Note: the PDK is modified. The flow below ran on ASAP7 with modified .lib files, in which the cells' delays, pin capacitances and power were randomly rescaled. The results are therefore not those of the original ASAP7. The other PDK files (.lef, .gds, wire RC) are unchanged.

[src/rtl/mccoy_pkg.sv]
// Shared definitions for the exec_control sequencer and its ALU:
// widths, opcode encodings and FSM states.
package mccoy_pkg;

   localparam int DATA_W_DEF = 6;
   localparam int PC_W_DEF   = 6;

   localparam logic [2:0] OP_NOP = 3'b000;
   localparam logic [2:0] OP_LDI = 3'b001;
   localparam logic [2:0] OP_ADD = 3'b010;
   localparam logic [2:0] OP_SUB = 3'b011;
   localparam logic [2:0] OP_AND = 3'b100;
   localparam logic [2:0] OP_XOR = 3'b101;
   localparam logic [2:0] OP_ST  = 3'b110;
   localparam logic [2:0] OP_EXT = 3'b111;

   localparam logic [1:0] SUB_LD   = 2'b00;
   localparam logic [1:0] SUB_SHL  = 2'b01;
   localparam logic [1:0] SUB_SHR  = 2'b10;
   localparam logic [1:0] SUB_HALT = 2'b11;

   typedef enum logic [2:0] {
      ST_IDLE   = 3'd0,
      ST_DECODE = 3'd1,
      ST_EXEC   = 3'd2,
      ST_WRITE  = 3'd3,
      ST_HALT   = 3'd4
   } state_e;

   function automatic logic is_halt(input logic [7:0] ir);
      return (ir[7:5] == OP_EXT) && (ir[4:3] == SUB_HALT);
   endfunction

endpackage

[src/rtl/mccoy_alu.sv]
// Combinational ALU: computes the new accumulator value and carry for one
// instruction, plus the write enables telling the sequencer what to commit.
module mccoy_alu
   import mccoy_pkg::*;
#(
   parameter int DATA_W = DATA_W_DEF
) (
   input  logic [2:0]        op_i,
   input  logic [1:0]        sub_i,
   input  logic [DATA_W-1:0] x8_i,
   input  logic [DATA_W-1:0] reg_i,
   input  logic [4:0]        imm_i,
   output logic [DATA_W-1:0] result_o,
   output logic              carry_o,
   output logic              carry_we_o,
   output logic              x8_we_o
);

   logic [DATA_W:0] sum_s;

   assign sum_s = {1'b0, x8_i} + {1'b0, reg_i};

   always_comb begin
      result_o   = x8_i;
      carry_o    = 1'b0;
      carry_we_o = 1'b0;
      x8_we_o    = 1'b0;
      case (op_i)
         OP_LDI: begin
            result_o = {{(DATA_W-5){1'b0}}, imm_i};
            x8_we_o  = 1'b1;
         end
         OP_ADD: begin
            result_o   = sum_s[DATA_W-1:0];
            carry_o    = sum_s[DATA_W];
            carry_we_o = 1'b1;
            x8_we_o    = 1'b1;
         end
         OP_SUB: begin
            result_o   = x8_i - reg_i;
            carry_o    = (x8_i < reg_i);
            carry_we_o = 1'b1;
            x8_we_o    = 1'b1;
         end
         OP_AND: begin
            result_o = x8_i & reg_i;
            x8_we_o  = 1'b1;
         end
         OP_XOR: begin
            result_o = x8_i ^ reg_i;
            x8_we_o  = 1'b1;
         end
         OP_EXT: begin
            case (sub_i)
               SUB_LD: begin
                  result_o = reg_i;
                  x8_we_o  = 1'b1;
               end
               SUB_SHL: begin
                  result_o   = {x8_i[DATA_W-2:0], 1'b0};
                  carry_o    = x8_i[DATA_W-1];
                  carry_we_o = 1'b1;
                  x8_we_o    = 1'b1;
               end
               SUB_SHR: begin
                  result_o   = {1'b0, x8_i[DATA_W-1:1]};
                  carry_o    = x8_i[0];
                  carry_we_o = 1'b1;
                  x8_we_o    = 1'b1;
               end
               default: begin
                  result_o = x8_i;
               end
            endcase
         end
         default: begin
            result_o = x8_i;
         end
      endcase
   end

endmodule

[src/rtl/exec_control.sv]
// Sequencing/execute stage in front of the x0-x7 register file: fetches one
// instruction per handshake, executes it against x8 and owns pc and halt.
module exec_control
   import mccoy_pkg::*;
#(
   parameter int DATA_W = DATA_W_DEF,
   parameter int PC_W   = PC_W_DEF
) (
   input  logic              clk,
   input  logic              reset,
   input  logic [7:0]        instr,
   input  logic              instr_valid,
   output logic              instr_ready,
   input  logic [DATA_W-1:0] reg_out,
   output logic [2:0]        reg_addr,
   output logic              write_reg,
   output logic [DATA_W-1:0] x8,
   output logic [PC_W-1:0]   pc,
   output logic              zero,
   output logic              carry,
   output logic              halted
);

   state_e              state_q, state_d;
   logic [7:0]          ir_q, ir_d;
   logic [PC_W-1:0]     pc_q, pc_d;
   logic [DATA_W-1:0]   x8_q, x8_d;
   logic                zero_q, zero_d;
   logic                carry_q, carry_d;

   logic [DATA_W-1:0]   alu_result_s;
   logic                alu_carry_s;
   logic                alu_carry_we_s;
   logic                alu_x8_we_s;

   mccoy_alu #(.DATA_W(DATA_W)) u_alu (
      .op_i       (ir_q[7:5]),
      .sub_i      (ir_q[4:3]),
      .x8_i       (x8_q),
      .reg_i      (reg_out),
      .imm_i      (ir_q[4:0]),
      .result_o   (alu_result_s),
      .carry_o    (alu_carry_s),
      .carry_we_o (alu_carry_we_s),
      .x8_we_o    (alu_x8_we_s)
   );

   always_ff @(posedge clk) begin
      if (reset) begin
         state_q <= ST_IDLE;
      end else begin
         state_q <= state_d;
      end
   end

   always_comb begin
      state_d = state_q;
      case (state_q)
         ST_IDLE: begin
            if (instr_valid) state_d = ST_DECODE;
            else             state_d = ST_IDLE;
         end
         ST_DECODE: begin
            if (ir_q[7:5] == OP_ST) state_d = ST_WRITE;
            else if (is_halt(ir_q)) state_d = ST_HALT;
            else                    state_d = ST_EXEC;
         end
         ST_EXEC:  state_d = ST_IDLE;
         ST_WRITE: state_d = ST_IDLE;
         ST_HALT:  state_d = ST_HALT;
         default:  state_d = ST_IDLE;
      endcase
   end

   // Outputs decode only registered state, so they hold steady across the negedge.
   always_comb begin
      instr_ready = 1'b0;
      reg_addr    = 3'd0;
      write_reg   = 1'b0;
      halted      = 1'b0;
      case (state_q)
         ST_IDLE:   instr_ready = 1'b1;
         ST_DECODE: reg_addr = ir_q[2:0];
         ST_EXEC:   reg_addr = ir_q[2:0];
         ST_WRITE: begin
            reg_addr  = ir_q[2:0];
            write_reg = 1'b1;
         end
         ST_HALT:   halted = 1'b1;
         default:   instr_ready = 1'b0;
      endcase
   end

   always_comb begin
      ir_d    = ir_q;
      pc_d    = pc_q;
      x8_d    = x8_q;
      zero_d  = zero_q;
      carry_d = carry_q;
      if (state_q == ST_IDLE && instr_valid) begin
         ir_d = instr;
         pc_d = pc_q + PC_W'(1);
      end else if (state_q == ST_EXEC) begin
         if (alu_x8_we_s) begin
            x8_d   = alu_result_s;
            zero_d = (alu_result_s == '0);
         end else begin
            x8_d = x8_q;
         end
         if (alu_carry_we_s) carry_d = alu_carry_s;
         else                carry_d = carry_q;
      end else begin
         ir_d = ir_q;
      end
   end

   always_ff @(posedge clk) begin
      if (reset) begin
         ir_q    <= 8'd0;
         pc_q    <= '0;
         x8_q    <= '0;
         zero_q  <= 1'b0;
         carry_q <= 1'b0;
      end else begin
         ir_q    <= ir_d;
         pc_q    <= pc_d;
         x8_q    <= x8_d;
         zero_q  <= zero_d;
         carry_q <= carry_d;
      end
   end

   assign x8    = x8_q;
   assign pc    = pc_q;
   assign zero  = zero_q;
   assign carry = carry_q;

endmodule

[config.mk]
export PLATFORM = asap7
export DESIGN_NAME = exec_control
export DESIGN_NICKNAME = d
export VERILOG_FILES = /design/src/rtl/mccoy_pkg.sv /design/src/rtl/mccoy_alu.sv /design/src/rtl/exec_control.sv
export SDC_FILE = /design/constraint.sdc
export NUM_CORES = 1
export LEC_CHECK = 0
export BUFFER_PORTS_ARGS = -buffer_cell BUFx2_ASAP7_75t_R
export CAP_MARGIN = 10
export CORE_ASPECT_RATIO = 0.75
export CORE_UTILIZATION = 45
export CORNER = TC
export DETAILED_ROUTE_END_ITERATION = 10
export PLACE_DENSITY = 0.67
export SLEW_MARGIN = 25
export SYNTH_ARGS = -nofsm -noshare
export SYNTH_HDL_FRONTEND = slang
export SYNTH_SLANG_ARGS = --single-unit
export TC_NLDM_LIB_FILES = /design/modified/asap7sc7p5t_AO_RVT_TT_nldm_211120.lib /design/modified/asap7sc7p5t_INVBUF_RVT_TT_nldm_220122.lib /design/modified/asap7sc7p5t_OA_RVT_TT_nldm_211120.lib /design/modified/asap7sc7p5t_SIMPLE_RVT_TT_nldm_211120.lib /design/modified/asap7sc7p5t_SEQ_RVT_TT_nldm_220123.lib
[constraint.sdc]
# times in ps, capacitances in fF
create_clock -name clk -period 480 [get_ports clk]
set_input_delay 0 -clock clk [delete_from_list [all_inputs] [get_ports clk]]
set_output_delay 0 -clock clk [all_outputs]
set_load 10 [all_outputs]
[asap7_excerpts/config.mk]
# From asap7/config.mk (excerpt)
# A value set with ?= is a default, which the design's own settings replace.
export DONT_USE_CELLS          = *x1p*_ASAP7* *xp*_ASAP7*
export DONT_USE_CELLS          += SDF* ICG*
export IO_PLACER_H             ?= M4
export IO_PLACER_V             ?= M5
export PLACE_DENSITY ?= 0.60
export MIN_ROUTING_LAYER       ?= M2
export MIN_CLK_ROUTING_LAYER   ?= M4
export MAX_ROUTING_LAYER       ?= M7
[asap7_excerpts/tech.lef]
# From asap7/lef/asap7_tech_1x_201209.lef (excerpt)
LAYER M1
  TYPE ROUTING ;
  DIRECTION VERTICAL ;
  PITCH 0.036 ;
  WIDTH 0.018 ;
END M1
LAYER M2
  TYPE ROUTING ;
  DIRECTION HORIZONTAL ;
  WIDTH 0.018 ;
  PITCH 0.045 0.036 ;
END M2
LAYER M3
  TYPE ROUTING ;
  DIRECTION VERTICAL ;
  PITCH 0.036 ;
  WIDTH 0.018 ;
END M3
LAYER M4
  TYPE ROUTING ;
  DIRECTION HORIZONTAL ;
  PITCH 0.048 ;
  WIDTH 0.024 ;
END M4
LAYER M5
  TYPE ROUTING ;
  DIRECTION VERTICAL ;
  PITCH 0.048 ;
  WIDTH 0.024 ;
END M5
LAYER M6
  TYPE ROUTING ;
  DIRECTION HORIZONTAL ;
  PITCH 0.064 ;
  WIDTH 0.032 ;
END M6
LAYER M7
  TYPE ROUTING ;
  DIRECTION VERTICAL ;
  PITCH 0.064 ;
  WIDTH 0.032 ;
  TYPE ROUTING ;
  DIRECTION VERTICAL ;
END M7
# From asap7/lef/asap7sc7p5t_28_R_1x_220121a.lef (excerpt)
SITE asap7sc7p5t
  CLASS CORE ;
  SIZE 0.054 BY 0.270 ;
END asap7sc7p5t
[asap7_excerpts/setRC.tcl]
# From asap7/setRC.tcl (excerpt)
# kohm/um and fF/um, for estimates until the routed wires are extracted.
set_layer_rc -layer M2 -resistance 4.62311E-02 -capacitance 1.84542E-01
set_layer_rc -layer M3 -resistance 3.63251E-02 -capacitance 1.53955E-01
set_layer_rc -layer M4 -resistance 2.03083E-02 -capacitance 1.89434E-01
set_layer_rc -layer M5 -resistance 1.93005E-02 -capacitance 1.71593E-01
set_layer_rc -layer M6 -resistance 1.18619E-02 -capacitance 1.76146E-01
set_layer_rc -layer M7 -resistance 1.25311E-02 -capacitance 1.47030E-01
set_wire_rc -signal -resistance 3.23151E-02 -capacitance 1.73323E-01
set_wire_rc -clock -resistance 5.13971E-02 -capacitance 1.44549E-01
[asap7_excerpts/modified/cells.lib]
/* modified .lib (not the original values) */
/* Excerpt of the modified library that the flow read. Cells: for some kinds of gate, the type with
   the most instances after synthesis of the first run. It also covers part of the worst setup path
   after synthesis of the first run. Delay tables are given for some arcs of that path, cut to the
   rows and columns near its slews and loads. Of an arc's conditions, only those that set its delay
   on the path are kept. Further tables are examples, with their first few index points only. Units
   and nominal conditions, the same in each file, are given once. Everything else is left out. */
/* /design/modified/asap7sc7p5t_AO_RVT_TT_nldm_211120.lib (modified) */
library (asap7sc7p5t_AO_RVT_TT_nldm_211120) {
  delay_model : table_lookup;
  capacitive_load_unit (1,ff);
  leakage_power_unit : "1pW";
  time_unit : "1ps";
  voltage_unit : "1V";
  nom_voltage : 0.7;
  lu_table_template (delay_template_7x7_x1) {
    variable_1 : input_net_transition;
    variable_2 : total_output_net_capacitance;
  }
  cell (AO21x1_ASAP7_75t_R) {
    area : 0.08748;
    leakage_power () {
      value : 55.8132;
    }
    pin (Y) {
      direction : output;
      function : "(A1 * A2) + (B)";
      timing () {
        related_pin : "A1";
        timing_sense : positive_unate;
        timing_type : combinational;
        cell_rise (delay_template_7x7_x1) {
          index_1 ("5, 10");
          index_2 ("0.72, 1.44");
          values ( \
            "9.25568, 11.0723", \
            "9.87068, 11.6865" \
          );
        }
      }
    }
    pin (A1) {
      direction : input;
      capacitance : 0.483742;
      rise_capacitance : 0.483742;
      fall_capacitance : 0.476307;
    }
    pin (A2) {
      direction : input;
      capacitance : 0.495917;
      rise_capacitance : 0.495917;
      fall_capacitance : 0.495561;
    }
    pin (B) {
      direction : input;
      capacitance : 0.496541;
      rise_capacitance : 0.491124;
      fall_capacitance : 0.496541;
    }
  }
}
/* /design/modified/asap7sc7p5t_INVBUF_RVT_TT_nldm_220122.lib (modified) */
library (asap7sc7p5t_INVBUF_RVT_TT_nldm_211120) {
  lu_table_template (delay_template_7x7_x1) {
    variable_1 : input_net_transition;
    variable_2 : total_output_net_capacitance;
  }
  power_lut_template (power_template_7x7_x1) {
    variable_1 : input_transition_time;
    variable_2 : total_output_net_capacitance;
  }
  cell (BUFx2_ASAP7_75t_R) {
    area : 0.0729;
    leakage_power () {
      value : 64.1202;
    }
    pin (Y) {
      direction : output;
      function : "A";
      timing () {
        related_pin : "A";
        timing_sense : positive_unate;
        timing_type : combinational;
        cell_rise (delay_template_7x7_x1) {
          index_1 ("10, 20, 40");
          index_2 ("1.44, 2.88, 5.76");
          values ( \
            "12.3098, 14.4451, 18.4476", \
            "14.435, 16.5847, 20.4978", \
            "17.9589, 20.176, 24.1299" \
          );
        }
      }
      internal_power () {
        related_pin : "A";
        rise_power (power_template_7x7_x1) {
          index_1 ("5, 10");
          index_2 ("1.44, 2.88, 5.76");
          values ( \
            "0.229407, 0.240377, 0.250284", \
            "0.224595, 0.234655, 0.245874" \
          );
        }
      }
    }
    pin (A) {
      direction : input;
      capacitance : 0.55565;
      rise_capacitance : 0.55565;
      fall_capacitance : 0.555599;
    }
  }
  cell (INVx1_ASAP7_75t_R) {
    area : 0.04374;
    leakage_power () {
      value : 36.8343;
    }
    pin (Y) {
      direction : output;
      function : "!A";
      timing () {
        related_pin : "A";
        timing_sense : negative_unate;
        timing_type : combinational;
        cell_fall (delay_template_7x7_x1) {
          index_1 ("5, 10, 20, 40");
          index_2 ("2.88, 5.76, 11.52");
          values ( \
            "6.80061, 11.6603, 21.3942", \
            "7.71514, 12.5576, 22.2357", \
            "9.56888, 14.4024, 24.1275", \
            "12.7833, 18.2255, 27.9006" \
          );
        }
      }
    }
    pin (A) {
      direction : input;
      capacitance : 0.650924;
      rise_capacitance : 0.650924;
      fall_capacitance : 0.650629;
    }
  }
}
/* /design/modified/asap7sc7p5t_OA_RVT_TT_nldm_211120.lib (modified) */
library (asap7sc7p5t_OA_RVT_TT_nldm_211120) {
  lu_table_template (delay_template_7x7_x1) {
    variable_1 : input_net_transition;
    variable_2 : total_output_net_capacitance;
  }
  power_lut_template (power_template_7x7_x1) {
    variable_1 : input_transition_time;
    variable_2 : total_output_net_capacitance;
  }
  cell (OA211x2_ASAP7_75t_R) {
    area : 0.11664;
    leakage_power () {
      value : 91.8987;
    }
    pin (Y) {
      direction : output;
      function : "(A1 * B * C) + (A2 * B * C)";
      internal_power () {
        related_pin : "C";
        when : "(!A1 * A2 * B)";
        rise_power (power_template_7x7_x1) {
          index_1 ("5, 10, 20");
          index_2 ("1.44, 2.88");
          values ( \
            "0.321114, 0.331661", \
            "0.31775, 0.328536", \
            "0.315355, 0.325313" \
          );
        }
      }
    }
    pin (A1) {
      direction : input;
      capacitance : 0.395355;
      rise_capacitance : 0.39133;
      fall_capacitance : 0.395355;
    }
    pin (A2) {
      direction : input;
      capacitance : 0.418695;
      rise_capacitance : 0.418487;
      fall_capacitance : 0.418695;
    }
    pin (B) {
      direction : input;
      capacitance : 0.318988;
      rise_capacitance : 0.318988;
      fall_capacitance : 0.313915;
    }
    pin (C) {
      direction : input;
      capacitance : 0.327608;
      rise_capacitance : 0.327608;
      fall_capacitance : 0.320643;
    }
  }
  cell (OA33x2_ASAP7_75t_R) {
    area : 0.1458;
    pin (Y) {
      direction : output;
      function : "(A1 * B1) + (A1 * B2) + (A1 * B3) + (A2 * B1) + (A2 * B2) + (A2 * B3) + (A3 * B1) + (A3 * B2) + (A3 * B3)";
      timing () {
        related_pin : "A2";
        timing_sense : positive_unate;
        timing_type : combinational;
        when : "(!A1 * !A3 * B1 * !B2 * !B3)";
        cell_rise (delay_template_7x7_x1) {
          index_1 ("10, 20, 40");
          index_2 ("1.44, 2.88, 5.76");
          values ( \
            "14.9868, 17.1453, 20.8229", \
            "16.3437, 18.4963, 22.1762", \
            "18.8521, 21.0156, 24.7" \
          );
        }
      }
    }
    pin (A1) {
      direction : input;
      capacitance : 0.41776;
      rise_capacitance : 0.416876;
      fall_capacitance : 0.41776;
    }
    pin (A2) {
      direction : input;
      capacitance : 0.393522;
      rise_capacitance : 0.393386;
      fall_capacitance : 0.393522;
    }
    pin (A3) {
      direction : input;
      capacitance : 0.445857;
      rise_capacitance : 0.445857;
      fall_capacitance : 0.439283;
    }
    pin (B1) {
      direction : input;
      capacitance : 0.444578;
      rise_capacitance : 0.439185;
      fall_capacitance : 0.444578;
    }
    pin (B2) {
      direction : input;
      capacitance : 0.428876;
      rise_capacitance : 0.423733;
      fall_capacitance : 0.428876;
    }
    pin (B3) {
      direction : input;
      capacitance : 0.473905;
      rise_capacitance : 0.473905;
      fall_capacitance : 0.473896;
    }
  }
}
/* /design/modified/asap7sc7p5t_SIMPLE_RVT_TT_nldm_211120.lib (modified) */
library (asap7sc7p5t_SIMPLE_RVT_TT_nldm_211120) {
  lu_table_template (delay_template_7x7_x1) {
    variable_1 : input_net_transition;
    variable_2 : total_output_net_capacitance;
  }
  cell (AND2x2_ASAP7_75t_R) {
    area : 0.08748;
    pin (Y) {
      direction : output;
      function : "(A * B)";
      timing () {
        related_pin : "A";
        timing_sense : positive_unate;
        timing_type : combinational;
        cell_fall (delay_template_7x7_x1) {
          index_1 ("20, 40, 80, 160");
          index_2 ("1.44, 2.88");
          values ( \
            "14.235, 15.9776", \
            "17.9537, 19.7466", \
            "23.5254, 25.4505", \
            "31.3737, 33.5045" \
          );
        }
      }
    }
    pin (A) {
      direction : input;
      capacitance : 0.546158;
      rise_capacitance : 0.546158;
      fall_capacitance : 0.531216;
    }
    pin (B) {
      direction : input;
      capacitance : 0.594744;
      rise_capacitance : 0.594408;
      fall_capacitance : 0.594744;
    }
  }
  cell (AND3x1_ASAP7_75t_R) {
    area : 0.08748;
    leakage_power () {
      value : 67.5092;
    }
    pin (Y) {
      direction : output;
      function : "(A * B * C)";
    }
    pin (A) {
      direction : input;
      capacitance : 0.666423;
      rise_capacitance : 0.665685;
      fall_capacitance : 0.666423;
    }
    pin (B) {
      direction : input;
      capacitance : 0.624907;
      rise_capacitance : 0.624907;
      fall_capacitance : 0.611444;
    }
    pin (C) {
      direction : input;
      capacitance : 0.624088;
      rise_capacitance : 0.624088;
      fall_capacitance : 0.609383;
    }
  }
  cell (MAJx2_ASAP7_75t_R) {
    area : 0.13122;
    leakage_power () {
      value : 117.985;
    }
    pin (Y) {
      direction : output;
      function : "(A * B) + (A * C) + (B * C)";
      timing () {
        related_pin : "C";
        timing_sense : positive_unate;
        timing_type : combinational;
        when : "(!A * B)";
        cell_fall (delay_template_7x7_x1) {
          index_1 ("5, 10");
          index_2 ("1.44, 2.88, 5.76");
          values ( \
            "17.0746, 19.312, 23.0004", \
            "18.0983, 20.3384, 24.0262" \
          );
        }
      }
    }
    pin (A) {
      direction : input;
      capacitance : 0.490047;
      rise_capacitance : 0.489748;
      fall_capacitance : 0.490047;
    }
    pin (B) {
      direction : input;
      capacitance : 0.924722;
      rise_capacitance : 0.917391;
      fall_capacitance : 0.924722;
    }
    pin (C) {
      direction : input;
      capacitance : 0.786388;
      rise_capacitance : 0.786388;
      fall_capacitance : 0.785706;
    }
  }
  cell (NAND2x1_ASAP7_75t_R) {
    area : 0.08748;
    leakage_power () {
      value : 46.5301;
    }
    pin (Y) {
      direction : output;
      function : "(!A) + (!B)";
    }
    pin (A) {
      direction : input;
      capacitance : 1.15851;
      rise_capacitance : 1.15851;
      fall_capacitance : 1.11615;
    }
    pin (B) {
      direction : input;
      capacitance : 1.15869;
      rise_capacitance : 1.15695;
      fall_capacitance : 1.15869;
    }
  }
  cell (NAND3x1_ASAP7_75t_R) {
    area : 0.16038;
    pin (Y) {
      direction : output;
      function : "(!A) + (!B) + (!C)";
      timing () {
        related_pin : "A";
        timing_sense : negative_unate;
        timing_type : combinational;
        cell_fall (delay_template_7x7_x1) {
          index_1 ("5, 10, 20");
          index_2 ("0.72, 1.44, 2.88");
          values ( \
            "6.44585, 8.37608, 12.1269", \
            "7.83028, 9.73562, 13.4659", \
            "9.70416, 12.2246, 16.3731" \
          );
        }
      }
    }
    pin (A) {
      direction : input;
      capacitance : 1.51349;
      rise_capacitance : 1.51221;
      fall_capacitance : 1.51349;
    }
    pin (B) {
      direction : input;
      capacitance : 1.47459;
      rise_capacitance : 1.47459;
      fall_capacitance : 1.41239;
    }
    pin (C) {
      direction : input;
      capacitance : 1.41336;
      rise_capacitance : 1.41336;
      fall_capacitance : 1.34529;
    }
  }
  cell (NOR2x1_ASAP7_75t_R) {
    area : 0.08748;
    leakage_power () {
      value : 32.0045;
    }
    pin (Y) {
      direction : output;
      function : "(!A * !B)";
      timing () {
        related_pin : "A";
        timing_sense : negative_unate;
        timing_type : combinational;
        cell_rise (delay_template_7x7_x1) {
          index_1 ("5, 10, 20");
          index_2 ("0.72, 1.44");
          values ( \
            "8.54645, 11.13", \
            "9.93105, 12.535", \
            "12.1294, 15.0269" \
          );
        }
      }
    }
    pin (A) {
      direction : input;
      capacitance : 0.881197;
      rise_capacitance : 0.848094;
      fall_capacitance : 0.881197;
    }
    pin (B) {
      direction : input;
      capacitance : 0.895118;
      rise_capacitance : 0.895118;
      fall_capacitance : 0.892945;
    }
  }
  cell (OR3x1_ASAP7_75t_R) {
    area : 0.08748;
    leakage_power () {
      value : 37.5389;
    }
    pin (Y) {
      direction : output;
      function : "(A) + (B) + (C)";
      timing () {
        related_pin : "A";
        timing_sense : positive_unate;
        timing_type : combinational;
        cell_rise (delay_template_7x7_x1) {
          index_1 ("5, 10, 20");
          index_2 ("0.72, 1.44, 2.88");
          values ( \
            "10.5107, 12.9284, 17.5228", \
            "11.8345, 14.2476, 18.8492", \
            "14.1058, 16.5247, 21.1314" \
          );
        }
      }
    }
    pin (A) {
      direction : input;
      capacitance : 0.739386;
      rise_capacitance : 0.739386;
      fall_capacitance : 0.736765;
    }
    pin (B) {
      direction : input;
      capacitance : 0.691328;
      rise_capacitance : 0.677179;
      fall_capacitance : 0.691328;
    }
    pin (C) {
      direction : input;
      capacitance : 0.691685;
      rise_capacitance : 0.676216;
      fall_capacitance : 0.691685;
    }
  }
  cell (XNOR2x2_ASAP7_75t_R) {
    area : 0.16038;
    leakage_power () {
      value : 96.9802;
    }
    pin (Y) {
      direction : output;
      function : "(A * B) + (!A * !B)";
      timing () {
        related_pin : "A";
        timing_sense : positive_unate;
        timing_type : combinational;
        when : "B";
        cell_rise (delay_template_7x7_x1) {
          index_1 ("5, 10, 20");
          index_2 ("1.44, 2.88, 5.76");
          values ( \
            "21.2269, 24.8092, 30.9613", \
            "22.3461, 25.928, 32.0812", \
            "24.5253, 28.0953, 34.2257" \
          );
        }
      }
    }
    pin (A) {
      direction : input;
      capacitance : 0.826757;
      rise_capacitance : 0.823134;
      fall_capacitance : 0.826757;
    }
    pin (B) {
      direction : input;
      capacitance : 0.799296;
      rise_capacitance : 0.799296;
      fall_capacitance : 0.710404;
    }
  }
}
/* /design/modified/asap7sc7p5t_SEQ_RVT_TT_nldm_220123.lib (modified) */
library (asap7sc7p5t_SEQ_RVT_TT_nldm_220123) {
  lu_table_template (delay_template_7x7) {
    variable_1 : input_net_transition;
    variable_2 : total_output_net_capacitance;
  }
  power_lut_template (passive_power_template_7x1) {
    variable_1 : input_transition_time;
  }
  cell (DFFHQNx1_ASAP7_75t_R) {
    area : 0.2916;
    leakage_power () {
      value : 149.329;
    }
    pin (QN) {
      direction : output;
      function : "IQN";
      timing () {
        related_pin : "CLK";
        timing_sense : non_unate;
        timing_type : rising_edge;
        cell_rise (delay_template_7x7) {
          index_1 ("5, 10");
          index_2 ("0.72, 1.44");
          values ( \
            "30.9445, 34.1606", \
            "32.0835, 35.3032" \
          );
        }
      }
    }
    pin (CLK) {
      direction : input;
      capacitance : 0.403526;
      rise_capacitance : 0.403297;
      fall_capacitance : 0.403526;
      internal_power () {
        when : "(!D * !QN)";
        fall_power (passive_power_template_7x1) {
          index_1 ("5, 10, 20");
          values ( \
            "0.941093, 0.935464, 0.92579" \
          );
        }
      }
    }
    pin (D) {
      direction : input;
      capacitance : 0.474999;
      rise_capacitance : 0.474999;
      fall_capacitance : 0.47235;
    }
    ff (IQN,IQNN) {
      clocked_on : "CLK";
      next_state : "!D";
    }
  }
}
Results with the modified .lib:
## The excerpt's cells in the synthesized netlist of the first run

Instances and area:

| cell type | count | total area (µm²) |
|---|---|---|
| INVx1 | 30 | 1.312 |
| BUFx2 | 29 | 2.114 |
| DFFHQNx1 | 25 | 7.290 |
| OA211x2 | 25 | 2.916 |
| NAND2x1 | 22 | 1.925 |
| AND3x1 | 19 | 1.662 |
| OR3x1 | 19 | 1.662 |
| AO21x1 | 18 | 1.575 |
| AND2x2 | 10 | 0.875 |
| MAJx2 | 8 | 1.050 |
| NOR2x1 | 8 | 0.700 |
| XNOR2x2 | 7 | 1.123 |
| OA33x2 | 2 | 0.292 |
| NAND3x1 | 1 | 0.160 |
| types not in the excerpt (22) | 59 | 7.625 |
| total | 282 | 32.280 |

## Slew, load and delay along the worst setup path after synthesis of the first run

Ideal clock, no wire load.

- Kind: reg-to-reg
- Clock arrival at the launching flip-flop: 0.0 ps

Arc by arc:

| cell type | timing arc | edges | input transition (ps) | load capacitance (fF) | arc delay (ps) | arrival at the output (ps) |
|---|---|---|---|---|---|---|
| DFFHQNx1 | CLK -> QN | rise -> rise | 0.0 | 0.56 | 29.1 | 29.1 |
| BUFx2 | A -> Y | rise -> rise | 10.8 | 4.43 | 16.8 | 45.8 |
| INVx1 | A -> Y | rise -> fall | 15.1 | 11.41 | 23.0 | 68.9 |
| AND2x2 | A -> Y | fall -> fall | 40.4 | 2.49 | 19.3 | 88.2 |
| MAJx2 | C -> Y | fall -> fall | 7.9 | 0.79 | 16.7 | 104.8 |
| MAJx2 | C -> Y | fall -> fall | 7.0 | 2.01 | 18.4 | 123.2 |
| MAJx2 | C -> Y | fall -> fall | 9.4 | 0.79 | 17.0 | 140.1 |
| MAJx2 | C -> Y | fall -> fall | 6.9 | 1.23 | 17.1 | 157.3 |
| FAx1 | CI -> SN | fall -> rise | 7.8 | 0.39 | 18.5 | 175.8 |
| OA33x2 | A2 -> Y | rise -> rise | 19.3 | 0.53 | 14.9 | 190.7 |
| AND5x1 | C -> Y | rise -> rise | 5.2 | 2.18 | 24.9 | 215.6 |
| NAND3x1 | A -> Y | rise -> fall | 16.2 | 0.31 | 7.7 | 223.3 |
| OA211x2 | B -> Y | fall -> fall | 9.3 | 0.56 | 19.1 | 242.4 |
| BUFx2 | A -> Y | fall -> fall | 7.0 | 0.47 | 11.1 | 253.5 |

- Data arrival time: 253.5 ps
- Data required time: 477.0 ps
- Setup slack: 223.5 ps

Results with the modified .lib:
==> impl_results.md, run 1 <==
- Setup tns final: 0 ps
- Placement-stage worst setup slack: 240.1 ps
- Number of clock buffers inserted by TritonCTS: 3
- Leakage power: about 17 nW
- Hold Vio Cnt, Final: 0
- Endpoint kind of the worst setup timing path: flip-flop
- Top-level I/O count: 37
- Achievable frequency: 4.026 GHz
- Simple-gate share of the synthesized area: 0.2850
- Final Skew: between 3 and 4 ps
- DP HPWL: roughly 540 um
- Worst hold path type: in -> reg
- FF/Latch Area: 7.290 sq um
- Outcome: completed
- First-pass GRT wire length: roughly 1200 um
- Cell type with the highest aggregate area in the netlist: DFFHQNx1
- Routed wl M3: roughly 330 um
- Die Ht: 9.334 um
- Drt total wl: 730 um
- DRC violations left: 0
- Mean routed wirelength per cell: 2.000 um
- Initial detailed-routing violation count: between 70 and 80
- Final-layout fill cell count: 391
- RSZ-0062 raised after global routing: no
- Share of async-settable or async-resettable flops after synthesis: 0
- Count of hold buffers inserted by post-cts repair: 21
- Post-layout worst setup margin: around 230 ps
- Area growth from synthesis to layout: 11.47%
- CTS sink cnt: 25
- Final-report setup violation count: 0
- Overall global routing resource usage: 0.08158
- Number of unique standard cell types used by synthesis: 36
- Core Region: 68.23 sq um
- Post-synthesis xor/xnor area fraction: 0.05014
- Post-synthesis compound-gate area fraction: 0.2706
- Post-synthesis area per instance: 0.1145 sq um
- Critical path startpoint category: flip-flop
- M4 WL post-DR: 82 um
- Count leader, synth: INVx1
- Highest routed metal layer: M5
- Worst IR Drop VDD: 2.233 mV
- Max-slew headroom at the worst pin: 0.7280
- Most numerous cell types in the synthesized netlist: 30 x INVx1, 29 x BUFx2, 25 x DFFHQNx1, 25 x OA211x2, 22 x NAND2x1
- Clock slew at the register clock pins of the worst setup and hold paths: 29 ps
- Post-Synthesis Cells: about 280
- Yosys Warn Count: 1
- WP data arrival: 273 ps
- Largest family of logic cells by synthesized area: simple AND/OR/NAND/NOR gates
- Number of buffers added for setup after CTS: 0
- ANT nets after route: 0
- Die area: ~110 sq um
- Share of the synthesized area in the top cell type: 0.2258
- H-Tree Depth: 1
- Post-synthesis sequential element count: 25
- Number of nets in the layout: 335
- Buffers on Ports: 36
- Vias in the first global route: 2333
- Number of gates given a new drive strength after cts: 0
- Final cycle utilization of the critical path: 0.5174
- Number of max-capacitance violations reported: 0
- Main synth FF type: DFFHQNx1
- Adder and majority gate portion of the synthesized area: 0.05781
- Initial DRT Pass Iterations: 2
- Worst-Margin Slew: a little under 90 ps
- Final Critical Period: about 250 ps
- Starting density of the core: 0.4731
- Vias per Instance: 7.370
- Required arrival time at the worst endpoint: slightly above 500 ps
- Proportion of synthesized chip area in sequential cells: 0.2258
- Mapped Area: 32.28 sq um
- Dominant cells by area after synthesis: DFFHQNx1 23%, OA211x2 9.0%, BUFx2 6.5%
- Clock insertion delay at the later pin of the skew report: about 32 ps
- Fraction of layout cells with a size suffix above 1: 0.4441
- Antenna cells: 0
- Clock tree from TritonCTS: built
- Area occupied by multi-input gates: 21.42 sq um
- Critical path peak fanout: 8
- Count of pins over their slew limit: 0
- Post-synth net total: 303
- Cell Rows: 26
- Width of the chip: ~12 um
- Class of the most critical setup path: reg -> reg
- Largest net degree at the start of global routing: 22
- Sum of routed wire segments on M2: 305 um
- Clock buffer depth: 2
- Grt total ovfl: 0
- Via Count: 2690
- Areal power density over the cells: 6077 nW/um^2
- Placer's final routability congestion estimate: ~0.57
- Clk root buf: BUFx2
[cell families (layout without fill, tap and decap cells)]
group,after synthesis,in the layout
xor+xnor,10,10
fa+ha+maj,12,12
flops,25,25
buf+inv,60,91
compound gates,74,74
simple gates,101,101
[metrics by stage]
step	utilization	cell area, sq um	instances	total power [mW]	hold WS, ps
floorplan	-	32.28	282	0.1847	-3.938
global route	0.5274	35.98	365	0.2223	1.847
CTS	0.5274	35.98	365	0.2182	2.000
detailed placement	0.5006	34.16	340	0.1898	12.62
finish	0.5274	35.98	365	0.2187	1.769
global placement	0.5006	34.16	340	0.1898	12.79
[sequential cells by signal, summed over array words and instances, names as in the netlist]
signal and count:
zero 1, ir_q 8, pc 6, carry 1, x8 6, state_q 3
[final timing paths]
check | startpoint | slack (ps) | to | depth (start not counted)
setup reg to reg | x8[0] | 232 | zero | 11
hold reg to reg | carry | 34 | carry | 1
hold / removal | instr_valid | 2 | pc[0] | 4
setup / recovery | x8[0] | 232 | zero | 11
[power breakdown]
group,switching (mW),internal (mW)
clock network,0.0178,0.0114
logic,0.0312,0.0423
registers,0.00834,0.108
total,0.0574,0.161
[per-layer routing]
metal	vias to the layer above	GRT usage
M7	-	0
M6	0	0
M5	0	0.01301
M4	22	0.02175
M3	201	0.1460
M2	1432	0.2156
M1	1035	-
[cell type report]
class	instances	area share
multi-input combinational	197	0.5952
sequential	25	0.2026
timing repair buffer	57	0.1155
tap	52	0.04214
inverter	30	0.03647
clock buffer	4	0.008104
[worst max-delay path, cell delays in order (launching register included)]
cell and delay [ps]:
DFFHQNx1 53, INVx1 12, AND2x2 15, MAJx2 17
MAJx2 19, MAJx2 18, MAJx2 17, FAx1 21
OA33x2 16, AND5x1 26, AND3x1 15, AO31x2 11
[cell usage in the layout, fill, tap and decap left out, types with 2 or more instances in the layout]
master / instances
BUFx2: 61
INVx1: 30
OA211x2: 25
DFFHQNx1: 25
NAND2x1: 22
AND3x1: 19
OR3x1: 19
AO21x1: 18
AND2x2: 10
OA21x2: 10
MAJx2: 8
NOR2x1: 8
OR2x2: 8
XNOR2x2: 7
AND4x1: 5
OR4x1: 5
AOI211x1: 4
OAI21x1: 4
FAx1: 4
OA22x2: 2
XOR2x2: 2
OA33x2: 2
AND5x1: 2
AOI21x1: 2
Power figures use the tool's default switching activity.
==> inputs of run 2 (changes only) <==
- clock period: 480 -> 250 ps (I/O delays scaled with it)
Results with the modified .lib:
==> run 2 against run 1 <==
Non-clock buffer count is 15 higher. Final cell count grew 4.1%. Core utilization grew 1.9 points. Clock power up 90%. Critical path depth did not move. Worst setup slack worse by 200 ps. Count of clock-buffer cells in the layout shrank 1. Via count increased by 2.8%. Sequential power increased by 88%. Sequential share of layout area shrank 0.71 points. Clock skew increased by 0.48 ps. Critical endpoint unchanged. Largest cell class unchanged.
==> impl_results.md, run 2 (synthesized netlist as in run 1, its figures left out) <==
- Worst IR Drop VDD: 3.136 mV
- Critical path peak fanout: 3
- Startpoint of the lowest-slack register-to-register path: x8[0]
- Number of buffers added for setup after CTS: 0
- Clock power share: 0.129
- Areal power density over the cells: approximately 11000 nW/um^2
- Worst hold path type: in -> reg
- Final-report setup violation count: 0
- Register-to-register setup slack: approximately 27 ps
- Outcome: completed
- Leakage power: 18.45 nW
- WP data arrival: between 200 and 250 ps
- Vias per Instance: 7.279
- Fraction of layout cells with a size suffix above 1: 0.4756
- Buffers on Ports: 36
- Most frequent cells in the layout: 63 x BUFx2, 28 x INVx1, 25 x OA211x2, 25 x DFFHQNx1, 22 x NAND2x1
- Internal: 0.3138 mW
- Number of nets in the layout: 350
- Total non-filler cell area in the finished layout: 37.28 sq um
- Cell Rows: 26
- Number of max-capacitance violations reported: 0
- Post-Place Cells: between 300 and 400
- Placed cell areas: 35.24 sq um
- Starting density of the core: 0.4731
- Max-slew headroom at the worst pin: 0.7680
- Initial detailed-routing violation count: 78
- Smallest hold slack: approximately 1.5 ps
- Clock buffer depth: 2
- Combinational share of power: 0.361
- Worst-Margin Slew: 74.24 ps
- Initial DRT Pass Iterations: 4
- RSZ-0062 raised after global routing: no
- Max reg flops: 8
- Origin of the worst setup path: x8[0]
- ANT nets after route: 0
- Antenna cells: 0
- Sum of routed wire segments on M2: 293 um
- Via Count: between 2000 and 3000
- Vias in the first global route: 2433
- Register with the most flip-flops: ir_q
- Routed wl M3: 331 um
- DRC violations left: 0
- Number of clock buffers inserted by TritonCTS: 3
- Switching Fraction: 0.2674
- Grt total ovfl: 0
- Final Critical Period: 222.6 ps
- Fin cells: between 300 and 400
- Final Skew: 3.926 ps
- Worst min-delay path startpoint: reg_out[5]
- Most common cell after layout, fill and taps aside: BUFx2
- Clock slew at the register clock pins of the worst setup and hold paths: between 20 and 30 ps
- Hold Vio Cnt, Final: 0
- Achievable frequency: 4.493 GHz
- Critical path startpoint category: flip-flop
- First-pass GRT wire length: 1175 um
- Final cycle utilization of the critical path: 0.8904
- H-Tree Depth: 1
- Setup tns final: 0 ps
- Clk root buf: BUFx2
- M4 WL post-DR: 93 um
- Drt total wl: 738 um
- Overall global routing resource usage: 0.08319
- Width of the chip: ~12 um
- Die Ht: slightly above 9 um
- Endpoint kind of the worst setup timing path: flip-flop
- Die area: 109.9 sq um
- Clock tree from TritonCTS: built
- Net switching component of the power: 0.1145 mW
- Class of the most critical setup path: reg -> reg
- Top-level I/O count: 37
- Sequential Power Share: 0.510
- Required arrival time at the worst endpoint: 277 ps
- Clock insertion delay at the later pin of the skew report: 33 ps
- CTS sink cnt: 25
- DP HPWL: 553.3 um
- Placer's final routability congestion estimate: 0.5626
- Count of pins over their slew limit: 0
- Core Region: 68.23 sq um
- Largest net degree at the start of global routing: 22
- Mean routed wirelength per cell: 1.942 um
- Area growth from synthesis to layout: 15.49%
[run 2: cell types whose count changed in the layout (fill, tap and decap cells not counted), sizes merged]
cell,change
INV,+1
BUF,+14
[run 2: path summary, 6_finish.rpt]
kind | endpoint | cells after the start
worst max register to register | zero | 11
worst min-delay path | carry | 4
worst max-delay path | zero | 11
worst min register to register | carry | 1
[run 2: worst max-delay path, stage by stage, from the launching register on]
cell,delay (ps)
DFFHQNx1,41
INVx2,6
AND2x2,13
MAJx2,17
MAJx2,19
MAJx2,18
MAJx2,17
FAx1,19
OA33x2,15
AND5x1,25
AND3x1,15
AO31x2,11
[run 2: repair_timing]
action,CTS,global route
endpoints found under the setup margin,0,0
hold buffers,24,0
gates resized for setup,0,0
hold endpoints to repair,13,0
[run 2: cell type report]
class,instances,area [sq um]
Fill cell,387,30.95
Multi-Input combinational cell,197,21.42
Sequential cell,25,7.290
Timing Repair Buffer,72,5.424
Tap cell,52,1.516
Inverter,30,1.341
Clock buffer,3,0.2187
Clock inverter,1,0.07290
[run 2: power groups by stage]
stage	combinational (mW)	clock, mW	sequential [mW]
final	0.155	0.0555	0.218
after global routing	0.159	0.0592	0.219
after CTS	0.154	0.0566	0.218
after detailed placement	0.145	0	0.227
after global placement	0.145	0	0.226
after floorplan	0.133	0	0.222
[run 2: through the flow]
stage,setup slack [ps],utilization,power [mW]
floorplan,5.923,-,0.3547
global placement,34.23,0.5165,0.3719
detailed placement,31.58,0.5165,0.3717
CTS,29.00,0.5464,0.4286
global route,23.73,0.5464,0.4375
finish,27.41,0.5464,0.4284
[run 2: metal layers]
layer  GRT usage  vias up  part of all wire
M1             -     1067                 -
M2        0.2104     1449              0.40
M3        0.1562      222              0.45
M4       0.02175       28              0.13
M5       0.01531        0             0.026
M6             0        0                 0
M7             0        -                 0
==> inputs of run 3 (changes only) <==
- PLACE_DENSITY: 0.67 -> 0.64
Results with the modified .lib:
==> run 3 against run 2 <==
Global-route usage about the same. Register-to-register slack got worse by 3 ps. Flip-flop and latch count unchanged. Final cell count decreased by 0.79%. Die area unchanged. Critical path depth unchanged. Via count decreased by 0.47%. Critical path type unchanged.
==> impl_results.md, run 3 (synthesized netlist as in run 1, its figures left out) <==
- Critical path peak fanout: 3
- Number of clock buffers inserted by TritonCTS: 3
- Number of gates given a new drive strength after cts: 0
- Vias per Instance: 7.302
- Routed wl M3: 329 um
- Achievable frequency: 4.438 GHz
- Initial DRT Pass Iterations: 4
- Placed cell areas: 35.06 sq um
- Clock power share: 0.152
- Outcome: completed
- Worst IR Drop VDD: roughly 3.0 mV
- Required arrival time at the worst endpoint: 276 ps
- Max-slew headroom at the worst pin: 0.7633
- RSZ-0062 raised after global routing: no
- H-Tree Depth: 1
- Die Ht: around 9.3 um
- M4 WL post-DR: 95 um
- Clk root buf: BUFx2
- Clock tree from TritonCTS: built
- Count of hold buffers inserted by post-cts repair: 23
- Setup tns final: 0 ps
- Initial detailed-routing violation count: 65
- Sum of routed wire segments on M2: around 300 um
- Most common cell after layout, fill and taps aside: BUFx2
- Total non-filler cell area in the finished layout: around 37 sq um
- Worst hold path type: in -> reg
- Clock insertion delay at the later pin of the skew report: around 33 ps
- Final total power: approximately 0.44 mW
- First-pass GRT wire length: 1175 um
- Worst-Margin Slew: 75.76 ps
- Buffers on Ports: 36
- Starting density of the core: 0.4731
- Via Count: 2753
- Combinational share of power: 0.358
- Final cycle utilization of the critical path: 0.9012
- Core Region: 68.23 sq um
- Vias in the first global route: 2468
- Post-Place Cells: 350
- Die area: approximately 110 sq um
- Critical path startpoint category: flip-flop
- Internal: roughly 0.32 mW
- Placement-stage worst setup slack: around 31 ps
- Clock buffer depth: 2
- Top-level I/O count: 37
- Count of pins over their slew limit: 0
- Placer's final routability congestion estimate: between 0.5 and 0.6
- Endpoint kind of the worst setup timing path: flip-flop
- Number of max-capacitance violations reported: 0
- DRC violations left: 0
- Number of nets in the layout: 347
- Fin cells: around 380
- WP data arrival: 251 ps
- Mean routed wirelength per cell: 1.966 um
- ANT nets after route: 0
- DP HPWL: 553.1 um
- Clock slew at the register clock pins of the worst setup and hold paths: 28 ps
- Sequential Power Share: 0.489
- CTS sink cnt: 25
- Switching Fraction: 0.2604
- Grt total ovfl: 0
- Final Skew: 3.328 ps
- Width of the chip: between 10 and 15 um
- Overall global routing resource usage: 0.08284
- Number of buffers added for setup after CTS: 0
- Drt total wl: 741 um
- Final-report setup violation count: 0
- Post-layout worst setup margin: 24.69 ps
- Class of the most critical setup path: reg -> reg
- Cell Rows: 26
- Final Critical Period: ~230 ps
- Max reg flops: 8
- Register with the most flip-flops: ir_q
- Largest net degree at the start of global routing: 22
- Antenna cells: 0
- Fraction of layout cells with a size suffix above 1: 0.4708
- Net switching component of the power: 0.1142 mW
- Hold Vio Cnt, Final: 0
- Areal power density over the cells: between 10000 and 15000 nW/um^2
- Area growth from synthesis to layout: 14.95%
- Most frequent cells in the layout: 62 x BUFx2, 28 x INVx1, 25 x OA211x2, 25 x DFFHQNx1, 22 x NAND2x1
- Leakage power: 18.29 nW
==> run 3: area by class of cell <==
cell class / instances / area (sq um)
inverters: 30 / 1.341
well taps: 52 / 1.516
flip-flops and latches: 25 / 7.290
repair buffers: 69 / 5.176
clock buffers: 4 / 0.3645
multi-input cells: 197 / 21.42
fillers: 366 / 31.13
==> run 3: power groups by stage <==
stage / sequential (mW) / combinational [mW] / clock (mW)
finish: 0.215 / 0.157 / 0.0668
global route: 0.215 / 0.162 / 0.0704
CTS: 0.214 / 0.156 / 0.0676
detailed placement: 0.223 / 0.148 / 0
global placement: 0.223 / 0.148 / 0
floorplan: 0.222 / 0.133 / 0
==> run 3: critical path, cell delays in order (launching register included) <==
cell and delay (ps):
DFFHQNx1 41, INVx2 6, AND2x2 13, MAJx2 17
MAJx2 19, MAJx2 17, MAJx2 17, FAx1 20
OA33x2 15, AND5x1 25, AND3x1 15, AO31x2 11
==> run 3: final timing paths <==
path                 to   startpoint  depth (start not counted)  slack (ps)
setup / recovery   zero        x8[0]                         11          25
hold / removal    pc[0]  instr_valid                          4           1
setup reg to reg   zero        x8[0]                         11          25
hold reg to reg   carry        carry                          1          35
==> run 3: per-layer routing <==
layer,track usage,part of all wire
M2,0.2130,0.40
M3,0.1477,0.44
M4,0.02801,0.13
M5,0.01493,0.024
M6,0,0
M7,0,0
==> run 3: metrics by stage <==
stage / utilization / hold slack, ps
4_1_cts: 0.5438 / 1.174
2_1_floorplan: - / -3.938
3_5_place_dp: 0.5139 / 13.53
5_1_grt: 0.5438 / 1.133
3_3_place_gp: 0.5139 / 13.81
6_report: 0.5438 / 1.145
